**src/rtl/fadd_sub_sched.sv**
```systemverilog
// rtl/fadd_sub_sched.sv - round-robin arbiter and stage sequencer for the shared FP add/sub datapath
module fadd_sub_sched #(
    parameter int LAT   = 3,
    parameter int TAG_W = 4
) (
    input  logic             i_clk,
    input  logic             i_reset,
    input  logic             i_flush,
    input  logic             i_req0_valid,
    output logic             o_req0_ready,
    input  logic [TAG_W-1:0] i_req0_tag,
    input  logic             i_req1_valid,
    output logic             o_req1_ready,
    input  logic [TAG_W-1:0] i_req1_tag,
    output logic             o_dp_load,
    output logic             o_dp_sel,
    output logic [LAT-1:0]   o_dp_stage_en,
    output logic             o_rsp_valid,
    input  logic             i_rsp_ready,
    output logic             o_rsp_id,
    output logic [TAG_W-1:0] o_rsp_tag,
    output logic             o_busy
);

    localparam int CNT_W = $clog2(LAT) + 1;
    localparam logic [CNT_W-1:0] CNT_LAST = CNT_W'(LAT - 1);

    localparam logic [1:0] S_IDLE = 2'd0;
    localparam logic [1:0] S_RUN  = 2'd1;
    localparam logic [1:0] S_DONE = 2'd2;

    logic [1:0]       r_state;
    logic [CNT_W-1:0] r_cnt;
    logic             r_rr_ptr;
    logic             r_owner;
    logic [TAG_W-1:0] r_tag;

    logic w_arb_ok;
    logic w_grant0;
    logic w_grant1;
    logic w_load;
    logic w_rsp_hs;

    // Reset and flush both mask grants so no handshake is lost in those cycles.
    assign w_arb_ok = (r_state == S_IDLE) && !i_flush && !i_reset;
    assign w_grant0 = w_arb_ok && i_req0_valid && (!i_req1_valid || !r_rr_ptr);
    assign w_grant1 = w_arb_ok && i_req1_valid && (!i_req0_valid ||  r_rr_ptr);
    assign w_load   = w_grant0 || w_grant1;

    assign o_req0_ready  = w_grant0;
    assign o_req1_ready  = w_grant1;
    assign o_dp_load     = w_load;
    // The operand mux must already point at the winner during the load cycle.
    assign o_dp_sel      = w_load ? w_grant1 : r_owner;
    assign o_dp_stage_en = (r_state == S_RUN && !i_flush) ? (LAT'(1) << r_cnt) : '0;
    assign o_rsp_valid   = (r_state == S_DONE) && !i_flush;
    assign o_rsp_id      = r_owner;
    assign o_rsp_tag     = r_tag;
    assign o_busy        = (r_state != S_IDLE);

    assign w_rsp_hs = o_rsp_valid && i_rsp_ready;

    always_ff @(posedge i_clk) begin
        if (i_reset) begin
            r_state  <= S_IDLE;
            r_cnt    <= '0;
            r_rr_ptr <= 1'b0;
            r_owner  <= 1'b0;
            r_tag    <= '0;
        end else if (i_flush) begin
            r_state <= S_IDLE;
            r_cnt   <= '0;
        end else begin
            case (r_state)
                S_IDLE: begin
                    if (w_load) begin
                        r_state <= S_RUN;
                        r_cnt   <= '0;
                        r_owner <= w_grant1;
                        r_tag   <= w_grant1 ? i_req1_tag : i_req0_tag;
                    end
                end
                S_RUN: begin
                    r_cnt <= r_cnt + 1'b1;
                    if (r_cnt == CNT_LAST) begin
                        r_state <= S_DONE;
                    end
                end
                S_DONE: begin
                    if (w_rsp_hs) begin
                        r_state  <= S_IDLE;
                        r_rr_ptr <= ~r_owner;
                    end
                end
                default: begin
                    r_state <= S_IDLE;
                    r_cnt   <= '0;
                end
            endcase
        end
    end

endmodule

```
**config.mk**
```make
export PLATFORM = ihp-sg13g2
export DESIGN_NAME = fadd_sub_sched
export DESIGN_NICKNAME = d
export VERILOG_FILES = /design/src/rtl/fadd_sub_sched.sv
export SDC_FILE = /design/constraint.sdc
export NUM_CORES = 1
export LEC_CHECK = 0
export ABC_CLOCK_PERIOD_IN_PS = 1500
export BUFFER_PORTS_ARGS = -buffer_cell sg13g2_buf_4
export CORE_AREA = 20 20 83 86
export DETAILED_ROUTE_END_ITERATION = 16
export DIE_AREA = 0 0 103 106
export GPL_TIMING_DRIVEN = 0
export HOLD_SLACK_MARGIN = 0.08
export PLACE_DENSITY_LB_ADDON = 0.08
export REMOVE_ABC_BUFFERS = 1
export SLEW_MARGIN = 25
export SYNTH_ARGS = -nofsm -noshare
export SYNTH_HDL_FRONTEND = slang
export SYNTH_SLANG_ARGS = --single-unit
export TNS_END_PERCENT = 50
```
**constraint.sdc**
```tcl
create_clock -name i_clk -period 1.5 [get_ports i_clk]
set_input_delay 0.225 -clock i_clk [delete_from_list [all_inputs] [get_ports i_clk]]
set_output_delay 0.225 -clock i_clk [all_outputs]
set_load 0.005 [all_outputs]
```
==> flow_metrics.tcl, run 1 <==
set metrics [dict create \
    cts_hold_buf 0 \
    vias 628 \
    max-cap-violations 0 \
    path_buf_inv 1 \
    dpl_cell_area_mm2 0.00164 \
    cellPowerDensity_mw_per_mm2 353 \
    crit_start "r_state[1]" \
    setup_viol 0 \
    end_kind "output pin" \
    antenna_cells 0 \
    post_drt_wl_per_cell_um 22.2 \
    metal4_length_um 9 \
    cts_tree "built" \
    dp_cells 116 \
    cts_setup_buffers 0 \
    finalClockSkew_ns 0.000943 \
    startpoint_type "flip-flop" \
    min_path_type "input port to flip-flop" \
    drc 0 \
    crit_family "simple AND/OR/NAND/NOR gates" \
    wl_metal2_um 1480 \
    outcome "completed" \
    fin_area_mm2 0.00167 \
    max_freq_ghz 0.801 \
    cts_resized 0 \
    ys_seq_elements 11 \
    rsz0062_at_grt "false" \
    wl_metal3_um 1180 \
    layout_common_cells "27 x buf_4, 14 x a21oi_1, 11 x dfrbpq_1, 11 x tiehi, 7 x nor2_1" \
    grt_pass1_wl_um 4360 \
    post-route-util_pct 44.3 \
    fin_crit_ns 1.25 \
    die_w_um 103 \
    coreArea_mm2 0.00377 \
    ys_seq_area_share_pct 45.2 \
    finalWeightedCongestion 0.519 \
    crit-reg2reg-launch "r_state[1]" \
    start_util_pct 31.6 \
    p_leak_nw 136 \
    critical_path_class "flip-flop to output pin" \
    htree_levels 1 \
    taps 0 \
    grt_overflow_total 0 \
    cpPeakStageDelay_ns 0.26 \
    cts_buffers 3 \
    fin_nets 135 \
    portBuffers 27 \
    final_common_cell "buf_4" \
    dieHeight_um 106 \
    viasPerCell 5.23 \
    drt_iter0_drc 11 \
    dp_hpwl_um 2250 \
    io_pins 28 \
    groute.usage.overall_pct 3.71 \
    yosysUniqueCellTypes 21 \
    hold_viol 0 \
    rows 16 \
    yosys_warnings 1 \
    slew_headroom_pct 92.5 \
    fin_crit_sh_pct 83.3 \
    antenna_found_initial 0 \
    worstPathArrival_ns 1.02 \
    cts.path.max_buffers 2 \
    drive_gt1_share_pct 29.2 \
    hold_path_startpoint "i_reset" \
    drt-total-wl_um 2670 \
    postSynthCellCount 79 \
    clkTransAtPathRegs_ns 0.07 \
    hold_slack_ns 0.205 \
    drt-pass1-iter-count 4 \
    instances_no_fill 120 \
    cp_slowest_cell "dfrbpq_1" \
    syn_to_final_growth_pct 40.3 \
    drv_fanout 0 \
    vdd_drop_max_uv 2860 \
    worst-path-max-fanout 7 \
    clock_latency_ns 0.17 \
    cts_root_buf "buf_2" \
    setup_tns_ns 0 \
    slew_viol_final 0 \
    required_ns 1.27 \
    first_global_vias 677 \
    crit_chain "nor4_2 -> and3_1 -> or2_1 -> buf_4" \
    die_area_mm2 0.0109 \
    cts_sinks 11 \
    grt_max_degree 9 \
    tightest_slew_ns 0.189 \
    drtAntennaViolNets 0 \
    syn_avg_cell_area_um2 15.1 \
    syn_area_mm2 0.00119 \
]
synthesized netlist by cell type:
master / n / share of area [%]
and3_1: 6 / 6.4
a21oi_1: 14 / 11
inv_1: 5 / 2.3
or3_2: 1 / 1.2
nor3_1: 4 / 3.0
dfrbpq_1: 11 / 45
a21o_1: 1 / 1.1
or2_1: 3 / 2.3
tiehi: 1 / 0.61
buf_8: 1 / 2.0
a22oi_1: 1 / 0.91
nor4_2: 2 / 3.7
nor2_2: 1 / 0.91
nor2b_1: 1 / 0.76
and2_1: 2 / 1.5
nand2_1: 5 / 3.0
nand2b_1: 6 / 4.6
or2_2: 1 / 0.91
nor2_1: 7 / 4.3
nand4_1: 1 / 0.91
o21ai_1: 5 / 3.8
area by class of cell:
type	instances	area [um2]
clock buffer	3	27.2
clock inverter	1	5.44
fill	254	2100
inverter	5	27.2
multi-input combinational	61	595
sequential	11	539
tie	11	79.8
timing repair buffer	28	399
worst reg2reg max path: stages (launching register included):
cell,delay (ns)
dfrbpq_1,0.26
nor4_2,0.23
and2_1,0.15
buf_1,0.18
nor2_2,0.06
nor4_2,0.12
worst paths after layout:
kind / endpoint / slack (ns) / cells after the start
hold reg to reg: o_rsp_tag[3] / 0.32 / 2
hold / removal: o_rsp_id / 0.21 / 2
setup / recovery: o_dp_sel / 0.25 / 4
setup reg to reg: r_state[0] / 0.37 / 5
per-layer routing:
| metal | vias up | share of wire (%) | GRT usage (%) |
|---|---|---|---|
| Metal1 | 352 | - | - |
| Metal2 | 272 | 55 | 9.38 |
| Metal3 | 4 | 44 | 5.96 |
| Metal4 | 0 | 0.34 | 0 |
| Metal5 | - | 0 | 0 |
state kept, by name, indices dropped and copies added (netlist names):
register,flops
o_rsp_tag,4
r_cnt,3
r_state,2
o_rsp_id,1
r_rr_ptr,1
power by group:
part | switching [W] | internal, W
clock network | 0.0000653 | 0.0000421
registers | 0.00000429 | 0.000404
logic | 0.0000315 | 0.0000420
total | 0.000101 | 0.000489
through the flow:
| stage | worst slack [ns] | total power, W |
|---|---|---|
| after detailed placement | 0.344 | 0.000491 |
| after floorplan | 0.604 | 0.000443 |
| after CTS | 0.225 | 0.000598 |
| after global routing | 0.154 | 0.000615 |
| after global placement | 0.384 | 0.000489 |
| final | 0.251 | 0.000590 |
logic make-up after synthesis:
kind of cell	Yosys count	share of synthesized area, %
simple gates	40	33.5
compound gates	21	16.4
other cells	1	0.609
buf+inv	6	4.26
flops	11	45.2
Note: power is estimated with default switching activity, not from simulation.
==> run 2: changes to the inputs <==
--- a/config.mk
+++ b/config.mk
@@ -5,7 +5,8 @@
 export SDC_FILE = /design/constraint.sdc
 export NUM_CORES = 1
 export LEC_CHECK = 0
-export ABC_CLOCK_PERIOD_IN_PS = 1500
+export ABC_AREA = 1
+export ABC_CLOCK_PERIOD_IN_PS = 1100
 export BUFFER_PORTS_ARGS = -buffer_cell sg13g2_buf_4
 export CORE_AREA = 20 20 83 86
 export DETAILED_ROUTE_END_ITERATION = 16
==> constraint.sdc (replaced) <==
create_clock -name i_clk -period 1.1 [get_ports i_clk]
set_input_delay 0.165 -clock i_clk [delete_from_list [all_inputs] [get_ports i_clk]]
set_output_delay 0.165 -clock i_clk [all_outputs]
set_load 0.005 [all_outputs]
==> run 2 against run 1 <==
Against the previous run:
- power is 37% higher
- largest power group unchanged
- worst setup slack worse by 0.21 ns
- count of clock-buffer cells in the layout stayed put
- synthesized cell count is 7.6% higher
- critical path type unchanged
- critical endpoint unchanged
- routed wire length is 1.6% higher
- worst hold slack worse by 0.053 ns
- final cell count is 14% higher
- via count is 4.3% higher
- clock skew is 0.0055 ns higher
- flip-flop and latch count stayed put
- combinational power is 46% higher
==> flow_metrics.tcl, run 2 <==
set metrics [dict create \
    outcome "completed" \
    fin_crit_sh_pct 95.8 \
    dp_cells 122 \
    critical_path_class "flip-flop to output pin" \
    grt_pass1_wl_um 4130 \
    syn_area_mm2 0.00115 \
    instances_no_fill 137 \
    post_drt_wl_per_cell_um 19.8 \
    drc 0 \
    antenna_found_initial 0 \
    wl_metal3_um 1290 \
    grt_overflow_total 0 \
    ys_seq_area_share_pct 46.9 \
    cpPeakStageDelay_ns 0.23 \
    postSynthCellCount 85 \
    hold_viol 0 \
    cts_tree "built" \
    ys_seq_elements 11 \
    drtAntennaViolNets 0 \
    cts_buffers 3 \
    seq_area_um2 543 \
    synth_top_area_share_pct 46.9 \
    cts_root_buf "buf_2" \
    htree_levels 1 \
    fillers 250 \
    clkTransAtPathRegs_ns 0.07 \
    coreArea_mm2 0.00377 \
    clock_latency_ns 0.17 \
    finalWeightedCongestion 0.520 \
    vias 655 \
    finalClockSkew_ns 0.00646 \
    ys_top_cells_by_area "dfrbpq_1 47%, nand2_1 8.8%, a21oi_1 7.9%, nor2_1 6.3%, inv_1 4.7%" \
    groute.usage.overall_pct 3.52 \
    io_pins 28 \
    drt_iter0_drc 28 \
    crit_chain "nor2_2 -> nand3_1 -> buf_4 -> a21oi_1 -> inv_1 -> buf_4" \
    vdd_drop_max_uv 4550 \
    grt_max_degree 8 \
    yosys.area.top_type "dfrbpq_1" \
    wl_metal2_um 1400 \
    cts_hold_buf 0 \
    cts_sinks 11 \
    start_util_pct 30.4 \
    slew_viol_final 0 \
    synth_most_common_cell "nand2_1" \
    first_global_vias 671 \
    setup_tns_ns 0 \
    dieHeight_um 106 \
    min_path_type "input port to flip-flop" \
    startpoint_type "flip-flop" \
    cellPowerDensity_mw_per_mm2 455 \
    yosys_most_used_dff "dfrbpq_1" \
    drt-pass1-iter-count 4 \
    max_freq_ghz 0.949 \
    syn_to_final_growth_pct 54.3 \
    multiInputGateArea_um2 546 \
    synthTopCellsByCount "14 x nand2_1, 11 x dfrbpq_1, 10 x a21oi_1, 10 x inv_1, 10 x nor2_1" \
    largest_reg_flops 4 \
    cpMostUsedCell "buf_4" \
    ff2ff_path_depth 9 \
    setup_viol 0 \
    end_kind "output pin" \
    max-cap-violations 0 \
    metal4_length_um 21 \
    drive_gt1_share_pct 35.0 \
    yosysUniqueCellTypes 18 \
    required_ns 0.94 \
    die_w_um 103 \
    cts.path.max_buffers 2 \
    drt-total-wl_um 2710 \
    fin_nets 152 \
    worstPathArrival_ns 0.89 \
    final_common_cell "buf_4" \
    drv_fanout 0 \
    hold_slack_ns 0.153 \
    antenna_cells 0 \
    tightest_slew_ns 0.120 \
    die_area_mm2 0.0109 \
    total_power_w 0.000807 \
    portBuffers 27 \
    taps 0 \
    layout_common_cells "27 x buf_4, 12 x nand2_1, 11 x tiehi, 10 x buf_1" \
    cp_slowest_cell "dfrbpq_2" \
    slew_headroom_pct 95.2 \
    syn_avg_cell_area_um2 13.5 \
    worst-path-max-fanout 4 \
    p_leak_nw 133 \
    rsz0062_at_grt "true" \
    viasPerCell 4.78 \
    yosys_warnings 1 \
    fin_crit_ns 1.05 \
    rows 16 \
    dp_hpwl_um 2150 \
    holdPathStages 2 \
]
run 2: changes by cell type after synthesis, moves of 3 or more:
| cell | previous run | this run |
|---|---|---|
| a21oi_1 | 14 | 10 |
| and3_1 | 6 | 1 |
| inv_1 | 5 | 10 |
| inv_2 | 0 | 3 |
| nand2_1 | 5 | 14 |
| nand3_1 | 0 | 6 |
| nor2_1 | 7 | 10 |
| o21ai_1 | 5 | 2 |
| or2_1 | 3 | 0 |
run 2: worst max-delay path: cells and delay by family (launching register included):
kind	cells	cell delay (ns)
flops	1	0.23
compound gates	1	0.10
buf+inv	3	0.22
simple gates	2	0.19
run 2: path summary, 6_finish.rpt:
path / start / endpoint / slack (ns)
worst min-delay path: i_reset / o_rsp_tag[3] / 0.15
worst max-delay path: r_state[1] / o_dp_sel / 0.05
worst max register to register: r_state[0] / o_rsp_tag[0] / 0.11
worst min register to register: o_rsp_id / r_rr_ptr / 0.31
run 2: repair_timing:
| action | 4_1_cts | 5_1_grt |
|---|---|---|
| setup endpoints to repair | 7 | 7 |
| setup buffers | 2 | 9 |
| pin swaps | 0 | 4 |
| endpoints found under the hold margin | 0 | 0 |
| gates resized for setup | 2 | 9 |
run 2: final cells by class:
type | instances | area share, %
inverter | 13 | 4.71
tie | 11 | 4.50
multi-input combinational | 60 | 30.8
timing repair buffer | 38 | 27.5
clock inverter | 1 | 0.307
clock buffer | 3 | 1.54
sequential | 11 | 30.6
run 2: layer usage:
layer	global-route usage [%]	part of all wire, %
Metal2	8.51	52
Metal3	5.92	48
Metal4	0	0.77
Metal5	0	0
run 2: kinds of logic (layout without fill, tap and decap cells):
kind of cell / Yosys count / after routing / share of synthesized area, %
and+or+nand+nor: 45 / 45 / 32.7
AOI/OAI and AO/OA: 14 / 14 / 11.8
buffers and inverters: 13 / 55 / 6.64
DFF: 11 / 11 / 46.9
other: 1 / 11 / 0.632
xor gates and xnor gates: 1 / 1 / 1.26
run 2: power by group:
| group | total (W) | switching, W | internal (W) |
|---|---|---|---|
| Sequential | 0.000555 | 0.00000496 | 0.000550 |
| Combinational | 0.000107 | 0.0000455 | 0.0000612 |
| Clock | 0.000145 | 0.0000876 | 0.0000574 |
run 2: metrics by stage:
step | util, % | worst slack, ns | cell area (um2)
floorplan | - | 0.286 | 1220
global placement | 42.7 | 0.0491 | 1610
detailed placement | 42.7 | 0.0479 | 1610
CTS | 44.2 | -0.0446 | 1670
global route | 47.0 | -0.0321 | 1770
finish | 47.0 | 0.0458 | 1770
==> run 3: changes to the inputs <==
--- a/config.mk
+++ b/config.mk
@@ -13,8 +13,9 @@
 export DIE_AREA = 0 0 103 106
 export GPL_TIMING_DRIVEN = 0
 export HOLD_SLACK_MARGIN = 0.08
-export PLACE_DENSITY_LB_ADDON = 0.08
+export PLACE_DENSITY = 0.54
 export REMOVE_ABC_BUFFERS = 1
+export SETUP_SLACK_MARGIN = 0.4
 export SLEW_MARGIN = 25
 export SYNTH_ARGS = -nofsm -noshare
 export SYNTH_HDL_FRONTEND = slang
==> run 3 against run 2 <==
Against the previous run:
- clock power fell by 3%
- sequential share of layout area fell by 2.0 points
- worst setup slack improved by 0.059 ns
- routed wire length rose by 4.8%
- fmax rose by 5.9%
- worst hold slack got worse by 0.0034 ns
- first-iteration DRC count rose by 32%
- count of clock-buffer cells in the layout did not move
==> flow_metrics.tcl, run 3 (same netlist as run 2, synthesis figures left out) <==
set metrics [dict create \
    cts_tree "built" \
    drtAntennaViolNets 0 \
    clock_latency_ns 0.17 \
    power.switching_w 0.000139 \
    crit-reg2reg-launch "r_state[0]" \
    drc 0 \
    setup_tns_ns 0 \
    clkTransAtPathRegs_ns 0.07 \
    fin_crit_sh_pct 90.5 \
    drt_iter0_drc 37 \
    drv_fanout 0 \
    syn_to_final_growth_pct 65.9 \
    slew_headroom_pct 95.7 \
    layout_common_cells "25 x buf_4, 13 x buf_1, 11 x nand2_1, 11 x tiehi" \
    fin_crit_ns 0.995 \
    die_area_mm2 0.0109 \
    required_ns 0.94 \
    rsz0062_at_grt "true" \
    io_pins 28 \
    wl_metal3_um 1350 \
    seqPwrFrac_pct 68.1 \
    dieHeight_um 106 \
    combPwrFrac_pct 14.6 \
    tightest_slew_ns 0.107 \
    worst-path-max-fanout 4 \
    cpPeakStageDelay_ns 0.22 \
    r2r_slack_ns 0.11 \
    setup_viol 0 \
    pwr-share-clk_pct 17.3 \
    portBuffers 27 \
    viasPerCell 4.51 \
    grt_max_degree 8 \
    start_util_pct 30.4 \
    worstPathArrival_ns 0.83 \
    dpl_cell_area_mm2 0.00161 \
    holdPathStages 2 \
    cpMostUsedCell "nor2_2" \
    p_sw_share_pct 17.0 \
    cts_root_buf "buf_2" \
    hold_viol 0 \
    finalWeightedCongestion 0.573 \
    p_leak_nw 129 \
    rr_endpoint "o_rsp_tag[2]" \
    largest_reg_flops 4 \
    outcome "completed" \
    intPower_w 0.000677 \
    drt-pass1-iter-count 4 \
    final_common_cell "buf_4" \
    antenna_cells 0 \
    crit_chain "nor2_2 -> nand3_1 -> buf_4 -> nor2_2 -> buf_8" \
    post_drt_wl_per_cell_um 19.7 \
    metal4_length_um 25 \
    cellPowerDensity_mw_per_mm2 428 \
    grt_pass1_wl_um 4770 \
    cts_buffers 3 \
    vias 650 \
    groute.usage.overall_pct 4.07 \
    grt_overflow_total 0 \
    ff2ff_path_depth 9 \
    taps 0 \
    cts.path.max_buffers 2 \
    max-cap-violations 0 \
    wl_metal2_um 1470 \
    die_w_um 103 \
    vdd_drop_max_uv 4440 \
    slew_viol_final 0 \
    fin_nets 159 \
    cp_slowest_cell "dfrbpq_2" \
    min_path_type "input port to flip-flop" \
    first_global_vias 750 \
    end_kind "output pin" \
    cts_hold_buf 0 \
    max_freq_ghz 1.01 \
    hold_end "o_rsp_tag[3]" \
    drive_gt1_share_pct 41.7 \
    antenna_found_initial 0 \
    rows 16 \
    fin_area_mm2 0.00191 \
    hold_path_startpoint "i_reset" \
    finalClockSkew_ns 0.00727 \
    dp_hpwl_um 2210 \
    startpoint_type "flip-flop" \
    htree_levels 1 \
    drt-total-wl_um 2840 \
    coreArea_mm2 0.00377 \
    critical_path_class "flip-flop to output pin" \
    cts_sinks 11 \
]
[run 3: cell count changes in the layout (fill, tap and decap cells not counted), sizes merged]
cell and delta:
buf +7
[run 3: stage by stage]
stage | hold WS [ns] | worst slack, ns | utilization [%] | instances | total power (W)
2_1_floorplan | 0.218 | 0.286 | - | 95 | 0.000601
3_3_place_gp | 0.279 | 0.0503 | 42.7 | 122 | 0.000658
3_5_place_dp | 0.280 | 0.0480 | 42.7 | 122 | 0.000659
4_1_cts | 0.142 | 0.0901 | 49.8 | 142 | 0.000822
5_1_grt | 0.140 | 0.0261 | 50.5 | 144 | 0.000852
6_report | 0.149 | 0.105 | 50.5 | 144 | 0.000816
[run 3: worst max path at each step]
stage	start	end	slack, ns	cells past startpoint
2_1_floorplan	r_state[0]	o_rsp_tag[3]	0.29	8
3_3_place_gp	i_reset	o_dp_sel	0.05	9
3_5_place_dp	i_reset	o_dp_sel	0.05	9
4_1_cts	r_state[1]	o_dp_load	0.09	7
5_1_grt	r_state[0]	o_dp_sel	0.03	6
6_report	r_state[0]	o_req0_ready	0.11	5
[run 3: worst max-delay path: cells and delay by family (launching register included)]
| kind | cells | cell delay (ns) |
|---|---|---|
| and+or+nand+nor | 3 | 0.25 |
| buffers and inverters | 2 | 0.20 |
| DFF | 1 | 0.22 |
[run 3: per-layer routing]
layer,up-vias,part of all wire [%],track usage [%]
Metal1,386,-,-
Metal5,-,0,0
Metal4,0,0.88,0
Metal2,260,52,10.4
Metal3,4,47,6.45
[run 3: final cells by class]
| type | instances | area [um2] |
|---|---|---|
| clock inverter | 1 | 5.44 |
| timing repair buffer | 45 | 579 |
| inverter | 13 | 92.5 |
| clock buffer | 3 | 27.2 |
| tie | 11 | 79.8 |
| fill | 239 | 1870 |
| multi-input combinational | 60 | 577 |
| sequential | 11 | 544 |
[run 3: power by group through the flow]
stage / Sequential [W] / Clock, W / Combinational, W
finish: 0.000556 / 0.000141 / 0.000119
floorplan: 0.000564 / 0 / 0.0000377
detailed placement: 0.000564 / 0 / 0.0000950
global route: 0.000554 / 0.000165 / 0.000132
CTS: 0.000555 / 0.000150 / 0.000117
global placement: 0.000564 / 0 / 0.0000940
[run 3: timing repair]
action	4_1_cts	5_1_grt
setup endpoints to repair	20	21
gates resized for setup	23	4
setup buffers	16	2
pin swaps	7	3
